File: config.mk
export PLATFORM = ihp-sg13g2
export DESIGN_NAME = mem_copy_ctrl
export DESIGN_NICKNAME = d
export VERILOG_FILES = /design/src/rtl/mem_map_pkg.sv /design/src/rtl/mem_copy_ctrl.sv
export SDC_FILE = /design/constraint.sdc
export NUM_CORES = 1
export LEC_CHECK = 0
export ABC_CLOCK_PERIOD_IN_PS = 1300
export BUFFER_PORTS_ARGS = -buffer_cell sg13g2_buf_4
export CORE_UTILIZATION = 51
export DETAILED_ROUTE_END_ITERATION = 8
export HOLD_SLACK_MARGIN = 0.12
export PLACE_DENSITY = 0.9
export SYNTH_ARGS = -nofsm -noshare
export SYNTH_HDL_FRONTEND = slang
export SYNTH_SLANG_ARGS = --single-unit
export TNS_END_PERCENT = 5
File: constraint.sdc
create_clock -name clk -period 1.3 [get_ports clk]
set_clock_uncertainty 0.05 [all_clocks]
set_input_delay 0.26 -clock clk [delete_from_list [all_inputs] [get_ports clk]]
set_output_delay 0.26 -clock clk [all_outputs]
set_load 0.01 [all_outputs]
File: src/rtl/mem_map_pkg.sv
// Shared memory-map constants and copy-sequencer state encoding for the decoder_rc space.
// ROM occupies the lower half of the address space, SRAM the upper half.
package mem_map_pkg;

  localparam int unsigned AW           = 7;
  localparam int unsigned DW           = 8;
  localparam int unsigned SRAM_SEL_BIT = AW - 1;

  localparam logic [AW-1:0] ROM_BASE  = AW'(8'h00);
  localparam logic [AW-1:0] SRAM_BASE = AW'(8'h40);

  typedef enum logic [2:0] {
    ST_IDLE = 3'd0,
    ST_RD   = 3'd1,
    ST_CAP  = 3'd2,
    ST_WR   = 3'd3,
    ST_DONE = 3'd4
  } copy_state_e;

  // True when the address falls in the writable SRAM half.
  function automatic logic is_sram(input logic [AW-1:0] addr);
    return addr[SRAM_SEL_BIT];
  endfunction

endpackage

File: src/rtl/mem_copy_ctrl.sv
// Block-copy sequencer driving decoder_rc's single port: one word per RD/CAP/WR slot,
// aborting on a ROM destination and keeping a running checksum of written bytes.
module mem_copy_ctrl #(
  parameter int unsigned AW = mem_map_pkg::AW,
  parameter int unsigned DW = mem_map_pkg::DW
) (
  input  logic          clk,
  input  logic          rst_n,
  input  logic          start,
  input  logic [AW-1:0] src_addr,
  input  logic [AW-1:0] dst_addr,
  input  logic [AW-1:0] len,
  output logic          busy,
  output logic          done,
  output logic          err,
  output logic [DW-1:0] checksum,
  output logic          mem_we,
  output logic [AW-1:0] mem_addr,
  output logic [DW-1:0] mem_din,
  input  logic [DW-1:0] mem_dout
);

  import mem_map_pkg::*;

  localparam int unsigned SEL = AW - 1;

  copy_state_e   state;
  logic [AW-1:0] cur_src;
  logic [AW-1:0] cur_dst;
  logic [AW-1:0] remaining;

  // Outputs are registered and loaded on the edge that enters the state they belong to,
  // so mem_we/mem_addr/busy always reflect the current state with no path from start.
  // mem_din doubles as the word buffer captured in CAP.
  always_ff @(posedge clk or negedge rst_n) begin
    if (!rst_n) begin
      state     <= ST_IDLE;
      busy      <= 1'b0;
      done      <= 1'b0;
      err       <= 1'b0;
      checksum  <= '0;
      mem_we    <= 1'b0;
      mem_addr  <= '0;
      mem_din   <= '0;
      cur_src   <= '0;
      cur_dst   <= '0;
      remaining <= '0;
    end else begin
      done <= 1'b0;
      case (state)
        ST_IDLE: begin
          if (start) begin
            cur_src   <= src_addr;
            cur_dst   <= dst_addr;
            remaining <= len;
            err       <= 1'b0;
            checksum  <= '0;
            if (len != '0) begin
              state    <= ST_RD;
              busy     <= 1'b1;
              mem_addr <= src_addr;
            end else begin
              state <= ST_DONE;
              done  <= 1'b1;
            end
          end
        end

        // ROM registers its read data at the end of this cycle.
        ST_RD: begin
          state <= ST_CAP;
        end

        ST_CAP: begin
          mem_din <= mem_dout;
          if (!cur_dst[SEL]) begin
            err   <= 1'b1;
            busy  <= 1'b0;
            done  <= 1'b1;
            state <= ST_DONE;
          end else begin
            state    <= ST_WR;
            mem_addr <= cur_dst;
            mem_we   <= 1'b1;
          end
        end

        ST_WR: begin
          mem_we    <= 1'b0;
          checksum  <= checksum + mem_din;
          cur_src   <= cur_src + AW'(1);
          cur_dst   <= cur_dst + AW'(1);
          remaining <= remaining - AW'(1);
          if (remaining == AW'(1)) begin
            state <= ST_DONE;
            busy  <= 1'b0;
            done  <= 1'b1;
          end else begin
            state    <= ST_RD;
            mem_addr <= cur_src + AW'(1);
          end
        end

        ST_DONE: begin
          state <= ST_IDLE;
        end

        default: begin
          state  <= ST_IDLE;
          busy   <= 1'b0;
          mem_we <= 1'b0;
        end
      endcase
    end
  end

endmodule

== Word level (Yosys, flattened, before mapping) ==
Index checks and enable logic that the tools add are counted.
W data, S select, Z words.

* Flip-flop bits (word level): 51
* Output and inout bits: 27
* Logic and storage cells: 73
* Input bits: 32

* Multiplexer cells: 33
* Eq/ne operators: 11
* Reduce and logical (&&, ||, !) cells: 12
* $add $sub $neg: 4
* Bitwise gates (word level): 2

{| class="wikitable"
|+ Operator list
! cell !! count
|-
| $mux W7 || 7
|-
| $pmux W7 S2 || 3
|-
| $pmux W7 S3 || 1
|-
| $pmux W8 S2 || 1
|-
| $add A7 B1 Y7 const B || 2
|-
| $mux W3 || 4
|-
| $ne A2 B2 Y1 const B || 6
|-
| $pmux W3 S4 || 1
|-
| $mux W1 || 11
|-
| $reduce_and A5 Y1 || 2
|-
| $add A8 B8 Y8 || 1
|-
| $mux W8 || 1
|-
| $eq A7 B1 Y1 const B || 1
|-
| $reduce_bool A7 Y1 || 1
|-
| $sub A7 B1 Y7 const B || 1
|-
| $eq A3 B2 Y1 const B || 2
|-
| $pmux W1 S2 || 2
|-
| $pmux W1 S4 || 1
|-
| $reduce_and A2 Y1 || 2
|-
| $reduce_bool A2 Y1 || 2
|-
| $eq A3 B1 Y1 const B || 1
|-
| $eq A3 B3 Y1 const B || 1
|-
| $logic_not A3 Y1 || 1
|-
| $pmux W1 S3 || 1
|-
| 5 further kinds || 6
|}

== Logic depth before layout (Yosys ltp) ==
Gate-level depths: netlist of run 1.

* Depth in word-level cells: 4
* Depth in mapped cells: 8

== Worst setup path after synthesis of run 1 ==
No wires, ideal clock.

* Path type: register -> register
* Start point: register mem_din[2]
* End point: register checksum[7]
* Arrival time: 1.013 ns
* Path buffers: 0
* Slack: 0.105 ns
* Cell stages (with the launch flop): 8
* Path through: dfrbpq_1 -> o21ai_1 -> nand2b_1 -> nand4_1 -> a221oi_1 -> nor4_1 -> mux2_1 -> nand4_1

* Cells in the longest elaborated chain, start to end: 2

{| class="wikitable"
|+ RTL lines
! item !! RTL line !! RTL
|-
| start: declaration || mem_copy_ctrl.sv:19 || <nowiki>output logic [DW-1:0] mem_din,</nowiki>
|-
| start signal: assignment || mem_copy_ctrl.sv:75 || <nowiki>mem_din <= mem_dout;</nowiki>
|-
| $add A8 B8 Y8 || mem_copy_ctrl.sv:90 || <nowiki>checksum <= checksum + mem_din;</nowiki>
|-
| $pmux W8 S2 || mem_copy_ctrl.sv:50 || <nowiki>case (state)</nowiki>
|-
| end signal: assignment || mem_copy_ctrl.sv:90 ||
|-
| end: declaration || mem_copy_ctrl.sv:16 || <nowiki>output logic [DW-1:0] checksum,</nowiki>
|}

Every way passes these cells.
A chain may end at the register's enable or synchronous reset.

== Final worst setup path of run 1 ==
* Start point: register checksum[2]
* End point: register checksum[5]

* Cells in the longest elaborated chain, start to end: 2

{| class="wikitable"
|+ RTL lines
! item !! RTL line
|-
| $add A8 B8 Y8 || mem_copy_ctrl.sv:90
|-
| $pmux W8 S2 || mem_copy_ctrl.sv:50
|}

Every way passes these cells.

==> results.yml, run 1 <==
global_route:
  gr-total-overflow: 0
  antenna_found_initial: 0
  grt_max_degree: 9
  grt_pass1_wl_um: 18000
  grt_usage_pct: 8.28
  grt_pass1_vias: 2842
floorplanning:
  core_um2: 9950
  die_h_um: 137
  start_util_pct: 53.3
  die_w_um: 137
  num_tap_cells: 0
  io_pins: 59
  dieArea_um2: 18800
  fp-row-count: 26
placement:
  numPlacedInstances: 433
  dp_hpwl_um: 8830
  gp_congestion: 0.518
  dpl_worst_slack_ns: -0.00690
  dpl_cell_area_um2: 6440
  port_buffers: 58
timing:
  finalSetupViolations: 0
  timing.fmax_mhz: 777
  finalWorstSetupSlack_ns: 0.0124
  rsz0062_at_grt: "true"
  fin_crit_ns: 1.29
  finalCritPeriodShare_pct: 99.0
  tightestPinTransition_ns: 0.226
  drv_fanout: 0
  relSlewSlack_pct: 91.0
  drv_slew: 0
  hold_viol: 0
synth:
  synth_top_cell_area_share_pct: 47.1
  yosys_most_used_dff: "dfrbpq_1"
  synthMuxAreaShare_pct: 5.13
  synthXorXnorAreaFrac_pct: 3.28
  syn_inst: 340
  synthTopCellsByArea: "dfrbpq_1, o21ai_1, a21oi_1, mux2_1, nor2_1"
  synthDistinctLibCells: 33
  synth_compound_area_share_pct: 17.4
  yosys_warnings: 1
  synth_comb_area_leader: "simple AND/OR/NAND/NOR gates"
  synth.cell_area_um2: 5310
  synth_nets: 372
  syn_avg_cell_area_um2: 15.6
  ys_seq_elements: 51
  synth_most_common_cell: "dfrbpq_1"
  synthSimpleGateAreaFrac_pct: 22.6
  synth_commonest_cells: "dfrbpq_1, o21ai_1, nor2_1"
  seq_area_frac_synth_pct: 47.1
  yosysTopAreaCell: "dfrbpq_1"
cells_and_area:
  antenna_cells: 0
  drive_above_1_share_pct: 21.5
  area_growth_pct: 25.5
  finalInstanceArea_um2: 6660
  utilization_pct: 66.9
  fin_cells: 452
  finalNetCount: 481
routing:
  via_per_inst: 6.17
  antenna_left: 0
  wl_per_cell_um: 24.6
  first_pass_iters: 4
  drc: 0
  vias: 2790
  drtIter0Drc: 209
  wirelength_um: 11100
critical_path:
  worstReg2RegStart: "checksum[2]$_DFFE_PN0P_"
  cp_max_fo: 7
  path_class: "reg -> reg"
  r2r_cells: 9
  r2r_end: "checksum[5]$_DFFE_PN0P_"
  cpMaxStageDelayCell: "dfrbpq_2"
  critPathLaunchType: "register"
  worstPathArrival_ns: 1.35
  rrSetupSlack_ns: 0.01
  cp_slowest_stage_delay_ns: 0.22
  required_ns: 1.37
  cp_cell_sequence: "o21ai_1, buf_1, nor2b_2, a221oi_1, buf_1, nor2_1, xor2_1, o21ai_1, a21o_1"
  endpoint_kind: "register"
clocking:
  hold_buffers: 0
  cts_tree: "done"
  clkTransAtPathRegs_ns: 0.05
  clk_latency_ns: 0.23
  clock-sinks: 51
  cts_buffers: 9
  htree_levels: 3
  clockBufferDepth: 2
  cts-root-buf: "buf_4"
power:
  leakage_nw: 252
  ir_drop_uv: 9500
  power_density_nw_per_um2: 1110
min_path:
  min_to: "cur_dst[1]$_DFFE_PN0P_"
  whs_path_depth: 3
  min_from: "dst_addr[1]"
  hold_path_class: "in -> reg"
outcome:
  status: "finished clean"
run:
  max_cap_viol_count: 0
[cell type report]
type                            count  area [um^2]
Inverter                           19          105
Clock buffer                        9          131
Sequential cell                    51         2510
Timing Repair Buffer              113         1310
Fill cell                         488         3290
Clock inverter                      5         27.2
Multi-Input combinational cell    255         2570
[layer usage]
layer | wire, um | global-route usage [%]
Metal2 | 5660 | 21.7
Metal3 | 4770 | 12.6
Metal4 | 684 | 0
Metal5 | 0 | 0
[flip-flops by register name, indices dropped and copies added, names as in the netlist]
name       cells
mem_we         1
cur_src        7
cur_dst        7
done           1
state          3
checksum       8
busy           1
mem_addr       7
err            1
remaining      7
mem_din        8
[cells in the final DEF (no fill, tap or decap)]
cell type / instances
nand3_1: 7
nand2_1: 32
nor3_2: 2
nor2b_2: 2
and2_2: 1
xor2_1: 6
buf_4: 70
nand2_2: 1
and2_1: 8
nor2b_1: 2
nand4_1: 2
nand3b_1: 4
mux2_1: 15
nand2b_1: 8
and4_1: 1
and3_1: 1
inv_2: 1
or3_1: 5
nor2_1: 37
dfrbpq_2: 5
buf_1: 40
nor2_2: 1
and3_2: 1
inv_1: 23
a21o_1: 5
buf_8: 2
o21ai_1: 39
a21oi_1: 30
and4_2: 1
nor4_1: 3
xnor2_1: 6
nor3_1: 9
a221oi_1: 13
or2_1: 9
buf_2: 10
dfrbpq_1: 46
a22oi_1: 4
[worst max-delay path by stage]
| stage | start | end | cells after the start |
|---|---|---|---|
| finish | checksum[2]$_DFFE_PN0P_ | checksum[5]$_DFFE_PN0P_ | 9 |
| global route | checksum[2]$_DFFE_PN0P_ | checksum[5]$_DFFE_PN0P_ | 9 |
| CTS | checksum[0]$_DFFE_PN0P_ | checksum[7]$_DFFE_PN0P_ | 7 |
| detailed placement | checksum[2]$_DFFE_PN0P_ | checksum[7]$_DFFE_PN0P_ | 7 |
| global placement | checksum[2]$_DFFE_PN0P_ | checksum[7]$_DFFE_PN0P_ | 7 |
| floorplan | mem_din[2]$_DFFE_PN0P_ | checksum[7]$_DFFE_PN0P_ | 7 |
[cells by family (layout without fill, tap and decap cells)]
family	Yosys count	in the layout
xor gates and xnor gates	12	12
muxes	15	15
AOI/OAI and AO/OA	91	91
DFF	51	51
and+or+nand+nor	137	137
buffers and inverters	34	146
[metrics by stage]
| step | power (mW) | setup TNS, ns | hold slack (ns) |
|---|---|---|---|
| 6_report | 7.36 | 0 | 0.159 |
| 5_1_grt | 7.82 | -0.124 | 0.137 |
| 4_1_cts | 7.28 | 0 | 0.145 |
| 3_5_place_dp | 6.65 | -0.00690 | 0.233 |
| 3_3_place_gp | 6.46 | 0 | 0.225 |
| 2_1_floorplan | 5.37 | 0 | 0.229 |
[power by group]
group          total [mW]  switching (mW)  internal (mW)
sequential           3.59           0.442           3.15
clock               0.620           0.353          0.267
combinational        3.15            1.60           1.55
[repair_timing]
action,CTS,global route
pin swaps,0,9
gates resized for setup,1,12
setup endpoints to repair,1,15
setup buffers,0,5
[critical path: cells and delay by family, from the launching register on]
kind	cells	cell delay (ns)
XOR/XNOR	1	0.11
buffers and inverters	2	0.23
flip-flops	1	0.22
AO/OA/AOI/OAI	4	0.48
AND/OR/NAND/NOR	2	0.07
Note: power is estimated with default switching activity, not from simulation.
==> inputs of run 2 (changes only) <==
ABC_CLOCK_PERIOD_IN_PS = 1600   (was 1300)
CORE_UTILIZATION = 61   (was 51)
PLACE_DENSITY = 0.95   (was 0.9)
clock period = 1.6 ns   (was 1.3 ns; I/O delays follow)
==> run 2 against run 1 <==
  * Register-to-register slack better by 0.14 ns
  * Global-route usage up 1.6 points
  * Via count grew 0.32%
  * Non-clock buffer count down 23
  * Wire length up 0.15%
  * Worst setup slack improved by 0.14 ns
  * Final area fell by 3.7%
  * Clock-buffer cell count did not move
  * Sequential share of layout area increased by 1.3 points
  * Total power fell by 22%
  * Hold slack better by 0.046 ns
  * Sequential power shrank 18%
  * Largest cell class unchanged
==> results.yml, run 2 (synthesis gave the netlist of run 1 again) <==
outcome:
  status: "finished clean"
timing:
  drv_fanout: 0
  fin_setup_tns_ns: 0
  hold_viol: 0
  holdWs_ns: 0.204
  tightestPinTransition_ns: 0.313
  timing.fmax_mhz: 691
  finalCritPeriodShare_pct: 90.4
  rsz0062_at_grt: "false"
  fin_crit_ns: 1.45
  relSlewSlack_pct: 87.5
  finalSetupViolations: 0
  drv_slew: 0
floorplanning:
  core_um2: 8400
  num_tap_cells: 0
  fp-row-count: 24
  io_pins: 59
  start_util_pct: 63.1
  dieArea_um2: 16500
  die_h_um: 128
  die_w_um: 128
clocking:
  cts-root-buf: "buf_4"
  cts_resized: 0
  cts_tree: "done"
  clkTransAtPathRegs_ns: 0.05
  cts_buffers: 9
  clockBufferDepth: 2
  hold_buffers: 0
  htree_levels: 3
  clock-sinks: 51
  cts_setup_buffers: 0
  clk_latency_ns: 0.23
critical_path:
  cp_slowest_stage_delay_ns: 0.23
  worstReg2RegStart: "remaining[3]$_DFFE_PN0P_"
  cp_max_fo: 8
  r2r_cells: 7
  cp_cell_sequence: "nor4_1, nand3_1, mux2_1, a22oi_1, nor2_1, buf_2, mux2_1"
  rrSetupSlack_ns: 0.15
  required_ns: 1.67
  cp_num_buf_inv: 1
  worstPathArrival_ns: 1.52
  path_delay_family: "simple AND/OR/NAND/NOR gates"
  endpoint_kind: "register"
  crit_top_cell: "mux2_1"
  worstSetupStartpoint: "remaining[3]$_DFFE_PN0P_"
  r2r_end: "mem_addr[1]$_DFFE_PN0P_"
  critPathLaunchType: "register"
  path_class: "reg -> reg"
  cpMaxStageDelayCell: "dfrbpq_1"
power:
  ir_drop_uv: 6550
  leakage_nw: 174
  power_density_nw_per_um2: 900
run:
  max_cap_viol_count: 0
routing:
  top_layer_used: "Metal5"
  wl_metal4_um: 747
  wirelength_um: 11100
  first_pass_iters: 4
  wl_metal2_um: 5740
  wl_metal3_um: 4620
  vias: 2799
  drc: 0
  wl_per_cell_um: 25.9
  drtIter0Drc: 229
  antenna_left: 0
  via_per_inst: 6.52
cells_and_area:
  final_common_cell: "buf_4"
  mostFrequentLayoutCells: "buf_4, dfrbpq_1, o21ai_1, nor2_1, nand2_1"
  antenna_cells: 0
  drive_above_1_share_pct: 17.9
  reg.largest.list: "checksum (8), mem_din (8)"
  finalNetCount: 458
  area_growth_pct: 20.9
  finalInstanceArea_um2: 6410
global_route:
  grt_pass1_wl_um: 17900
  grt_max_degree: 9
  gr-total-overflow: 0
  antenna_found_initial: 0
  grt_usage_pct: 9.92
  grt_pass1_vias: 2728
min_path:
  whs_path_depth: 3
  min_from: "len[6]"
  hold_path_class: "in -> reg"
  min_to: "remaining[6]$_DFFE_PN0P_"
placement:
  dp_hpwl_um: 8930
  dpl_cell_area_um2: 6260
  port_buffers: 58
  gp_congestion: 0.508
[run 2: changes by cell type in the layout (fill, tap and decap cells not counted), sizes merged]
cell  previous run  this run
buf            122        99
[run 2: worst max-delay path by stage]
stage / to / slack [ns] / cells past startpoint
floorplan: checksum[7]$_DFFE_PN0P_ / 0.40 / 7
global placement: mem_addr[1]$_DFFE_PN0P_ / 0.24 / 7
detailed placement: mem_addr[1]$_DFFE_PN0P_ / 0.17 / 7
CTS: mem_addr[1]$_DFFE_PN0P_ / 0.15 / 7
global route: mem_addr[4]$_DFFE_PN0P_ / 0.01 / 8
finish: mem_addr[1]$_DFFE_PN0P_ / 0.15 / 7
[run 2: where the power goes]
| group | switching, mW | internal, mW | total, mW |
|---|---|---|---|
| Combinational | 1.19 | 1.11 | 2.31 |
| Sequential | 0.416 | 2.55 | 2.96 |
| Clock | 0.287 | 0.217 | 0.504 |
| Total | 1.90 | 3.88 | 5.77 |
[run 2: area by class of cell]
type                            count  area (um^2)
Clock inverter                      5         27.2
Timing Repair Buffer               90         1090
Multi-Input combinational cell    255         2570
Sequential cell                    51         2500
Inverter                           19          103
Clock buffer                        9          131
Fill cell                         342         1990
[run 2: per-stage QoR]
step | util (%) | cells | power [mW] | setup slack [ns]
6_report | 76.3 | 429 | 5.77 | 0.153
3_3_place_gp | 74.4 | 415 | 5.12 | 0.243
5_1_grt | 76.3 | 429 | 6.16 | 0.0150
3_5_place_dp | 74.4 | 415 | 5.28 | 0.172
4_1_cts | 76.3 | 429 | 5.78 | 0.152
2_1_floorplan | - | 340 | 4.37 | 0.405
[run 2: per-layer routing]
layer	global-route usage, %	vias up
Metal5	0	-
Metal4	0.320	2
Metal3	13.8	136
Metal2	27.2	1263
Metal1	-	1398
[run 2: worst min-delay path: stages]
cell and delay (ns):
buf_4 0.06, inv_1 0.03, a21oi_1 0.05
==> inputs of run 3 (changes only) <==
CORE_UTILIZATION = 30   (was 61)
PLACE_DENSITY = 0.6   (was 0.95)
==> run 3 against run 2 <==
  * Via count down 5.3%
  * Sequential share of layout area is 0.14 points lower
  * Maximum frequency grew 5.3%
  * Clock power grew 0.8%
  * Hold slack better by 0.0036 ns
  * Critical path depth did not move
  * Final area increased by 0.37%
  * Sequential power barely moved
  * Final cell count increased by 0.23%
  * Largest cell class unchanged
  * Largest power group unchanged
==> results.yml, run 3 (synthesis gave the netlist of run 1 again) <==
routing:
  drc: 0
  wirelength_um: 11200
  antenna_left: 0
  via_per_inst: 6.17
  first_pass_iters: 4
  drtIter0Drc: 120
  vias: 2651
  wl_per_cell_um: 26.0
timing:
  fin_crit_ns: 1.37
  finalCritPeriodShare_pct: 85.9
  relSlewSlack_pct: 86.2
  hold_viol: 0
  drv_fanout: 0
  rsz0062_at_grt: "false"
  finalSetupViolations: 0
  drv_slew: 0
  holdWs_ns: 0.208
  fin_setup_tns_ns: 0
  finalWorstSetupSlack_ns: 0.225
  timing.fmax_mhz: 727
  tightestPinTransition_ns: 0.345
power:
  finalPower_mw: 5.75
  combPwrFrac_pct: 39.6
  pwr-share-seq_pct: 51.5
  ir_drop_uv: 6530
  power.switching_mw: 1.85
  sw_frac_of_total_pct: 32.2
  leakage_nw: 694
  power_density_nw_per_um2: 893
  p_int_mw: 3.90
  p_clk_share_pct: 8.8
floorplanning:
  fp-row-count: 34
  io_pins: 59
  die_w_um: 168
  start_util_pct: 31.2
  core_um2: 17000
  die_h_um: 168
  dieArea_um2: 28200
  num_tap_cells: 0
critical_path:
  path_class: "reg -> reg"
  endpoint_kind: "register"
  rrSetupSlack_ns: 0.23
  required_ns: 1.67
  r2r_cells: 7
  worstPathArrival_ns: 1.45
  worstReg2RegStart: "remaining[3]$_DFFE_PN0P_"
  cp_max_fo: 8
  r2r_end: "mem_addr[5]$_DFFE_PN0P_"
  critPathLaunchType: "register"
clocking:
  clockBufferDepth: 2
  clk_latency_ns: 0.24
  cts_setup_buffers: 0
  cts_buffers: 9
  cts_tree: "done"
  cts-root-buf: "buf_4"
  clkTransAtPathRegs_ns: 0.05
  clock-sinks: 51
  htree_levels: 3
  hold_buffers: 0
  cts_resized: 0
cells_and_area:
  utilization_pct: 37.8
  finalInstanceArea_um2: 6440
  fillCellCount: 1093
  reg.largest.list: "checksum (8), mem_din (8)"
  area_growth_pct: 21.3
  final_common_cell: "buf_4"
  drive_above_1_share_pct: 18.1
  antenna_cells: 0
  fin_cells: 430
  mostFrequentLayoutCells: "buf_4, dfrbpq_1, o21ai_1, nor2_1, nand2_1"
  finalNetCount: 459
placement:
  numPlacedInstances: 416
  gp_congestion: 0.508
  dpl_cell_area_um2: 6280
  port_buffers: 58
  dp_hpwl_um: 8850
  dpl_worst_slack_ns: 0.119
global_route:
  grt_usage_pct: 5.59
  grt_pass1_wl_um: 17900
  antenna_found_initial: 0
  gr-total-overflow: 0
  grt_pass1_vias: 2798
  grt_max_degree: 9
min_path:
  whs_path_depth: 3
  min_from: "src_addr[3]"
  min_to: "cur_src[3]$_DFFE_PN0P_"
  hold_path_class: "in -> reg"
run:
  max_cap_viol_count: 0
outcome:
  status: "finished clean"
==> run 3: cell count changes in the layout (fill, tap and decap cells not counted), sizes merged <==
cell	change
buf	+1
==> run 3: final cells by class <==
type	count	area [um^2]	share of cell area [%]
inverters	19	103	1.61
clock inverters	5	27.2	0.423
repair buffers	91	1110	17.2
clock buffers	9	131	2.03
flip-flops and latches	51	2500	38.8
multi-input cells	255	2570	39.9
==> run 3: power groups by stage <==
stage	Sequential, mW	Clock [mW]	Combinational, mW
6_report	2.96	0.508	2.28
5_1_grt	3.04	0.576	2.56
4_1_cts	2.96	0.527	2.31
3_5_place_dp	2.98	0	2.30
3_3_place_gp	2.97	0	2.26
2_1_floorplan	2.93	0	1.44
==> run 3: routing by layer <==
metal | wire (um) | part of all wire, % | track usage [%]
Metal3 | 5260 | 47 | 9.28
Metal2 | 5720 | 51 | 13.6
Metal4 | 191 | 1.7 | 0
Metal5 | 0 | 0 | 0
==> run 3: worst max path at each step <==
stage	slack, ns	startpoint	to	cells after the start
floorplan	0.40	mem_din[2]$_DFFE_PN0P_	checksum[7]$_DFFE_PN0P_	7
global placement	0.15	start	mem_addr[5]$_DFFE_PN0P_	7
detailed placement	0.12	start	mem_addr[5]$_DFFE_PN0P_	7
CTS	0.19	remaining[3]$_DFFE_PN0P_	mem_addr[5]$_DFFE_PN0P_	7
global route	0.09	remaining[3]$_DFFE_PN0P_	mem_addr[5]$_DFFE_PN0P_	7
finish	0.23	remaining[3]$_DFFE_PN0P_	mem_addr[5]$_DFFE_PN0P_	7
==> run 3: critical path, cell delays in order (launching register included) <==
cell	delay [ns]
dfrbpq_1	0.24
nor4_1	0.08
nand3_1	0.06
mux2_1	0.11
a22oi_1	0.07
nor2_1	0.29
buf_1	0.20
mux2_1	0.17
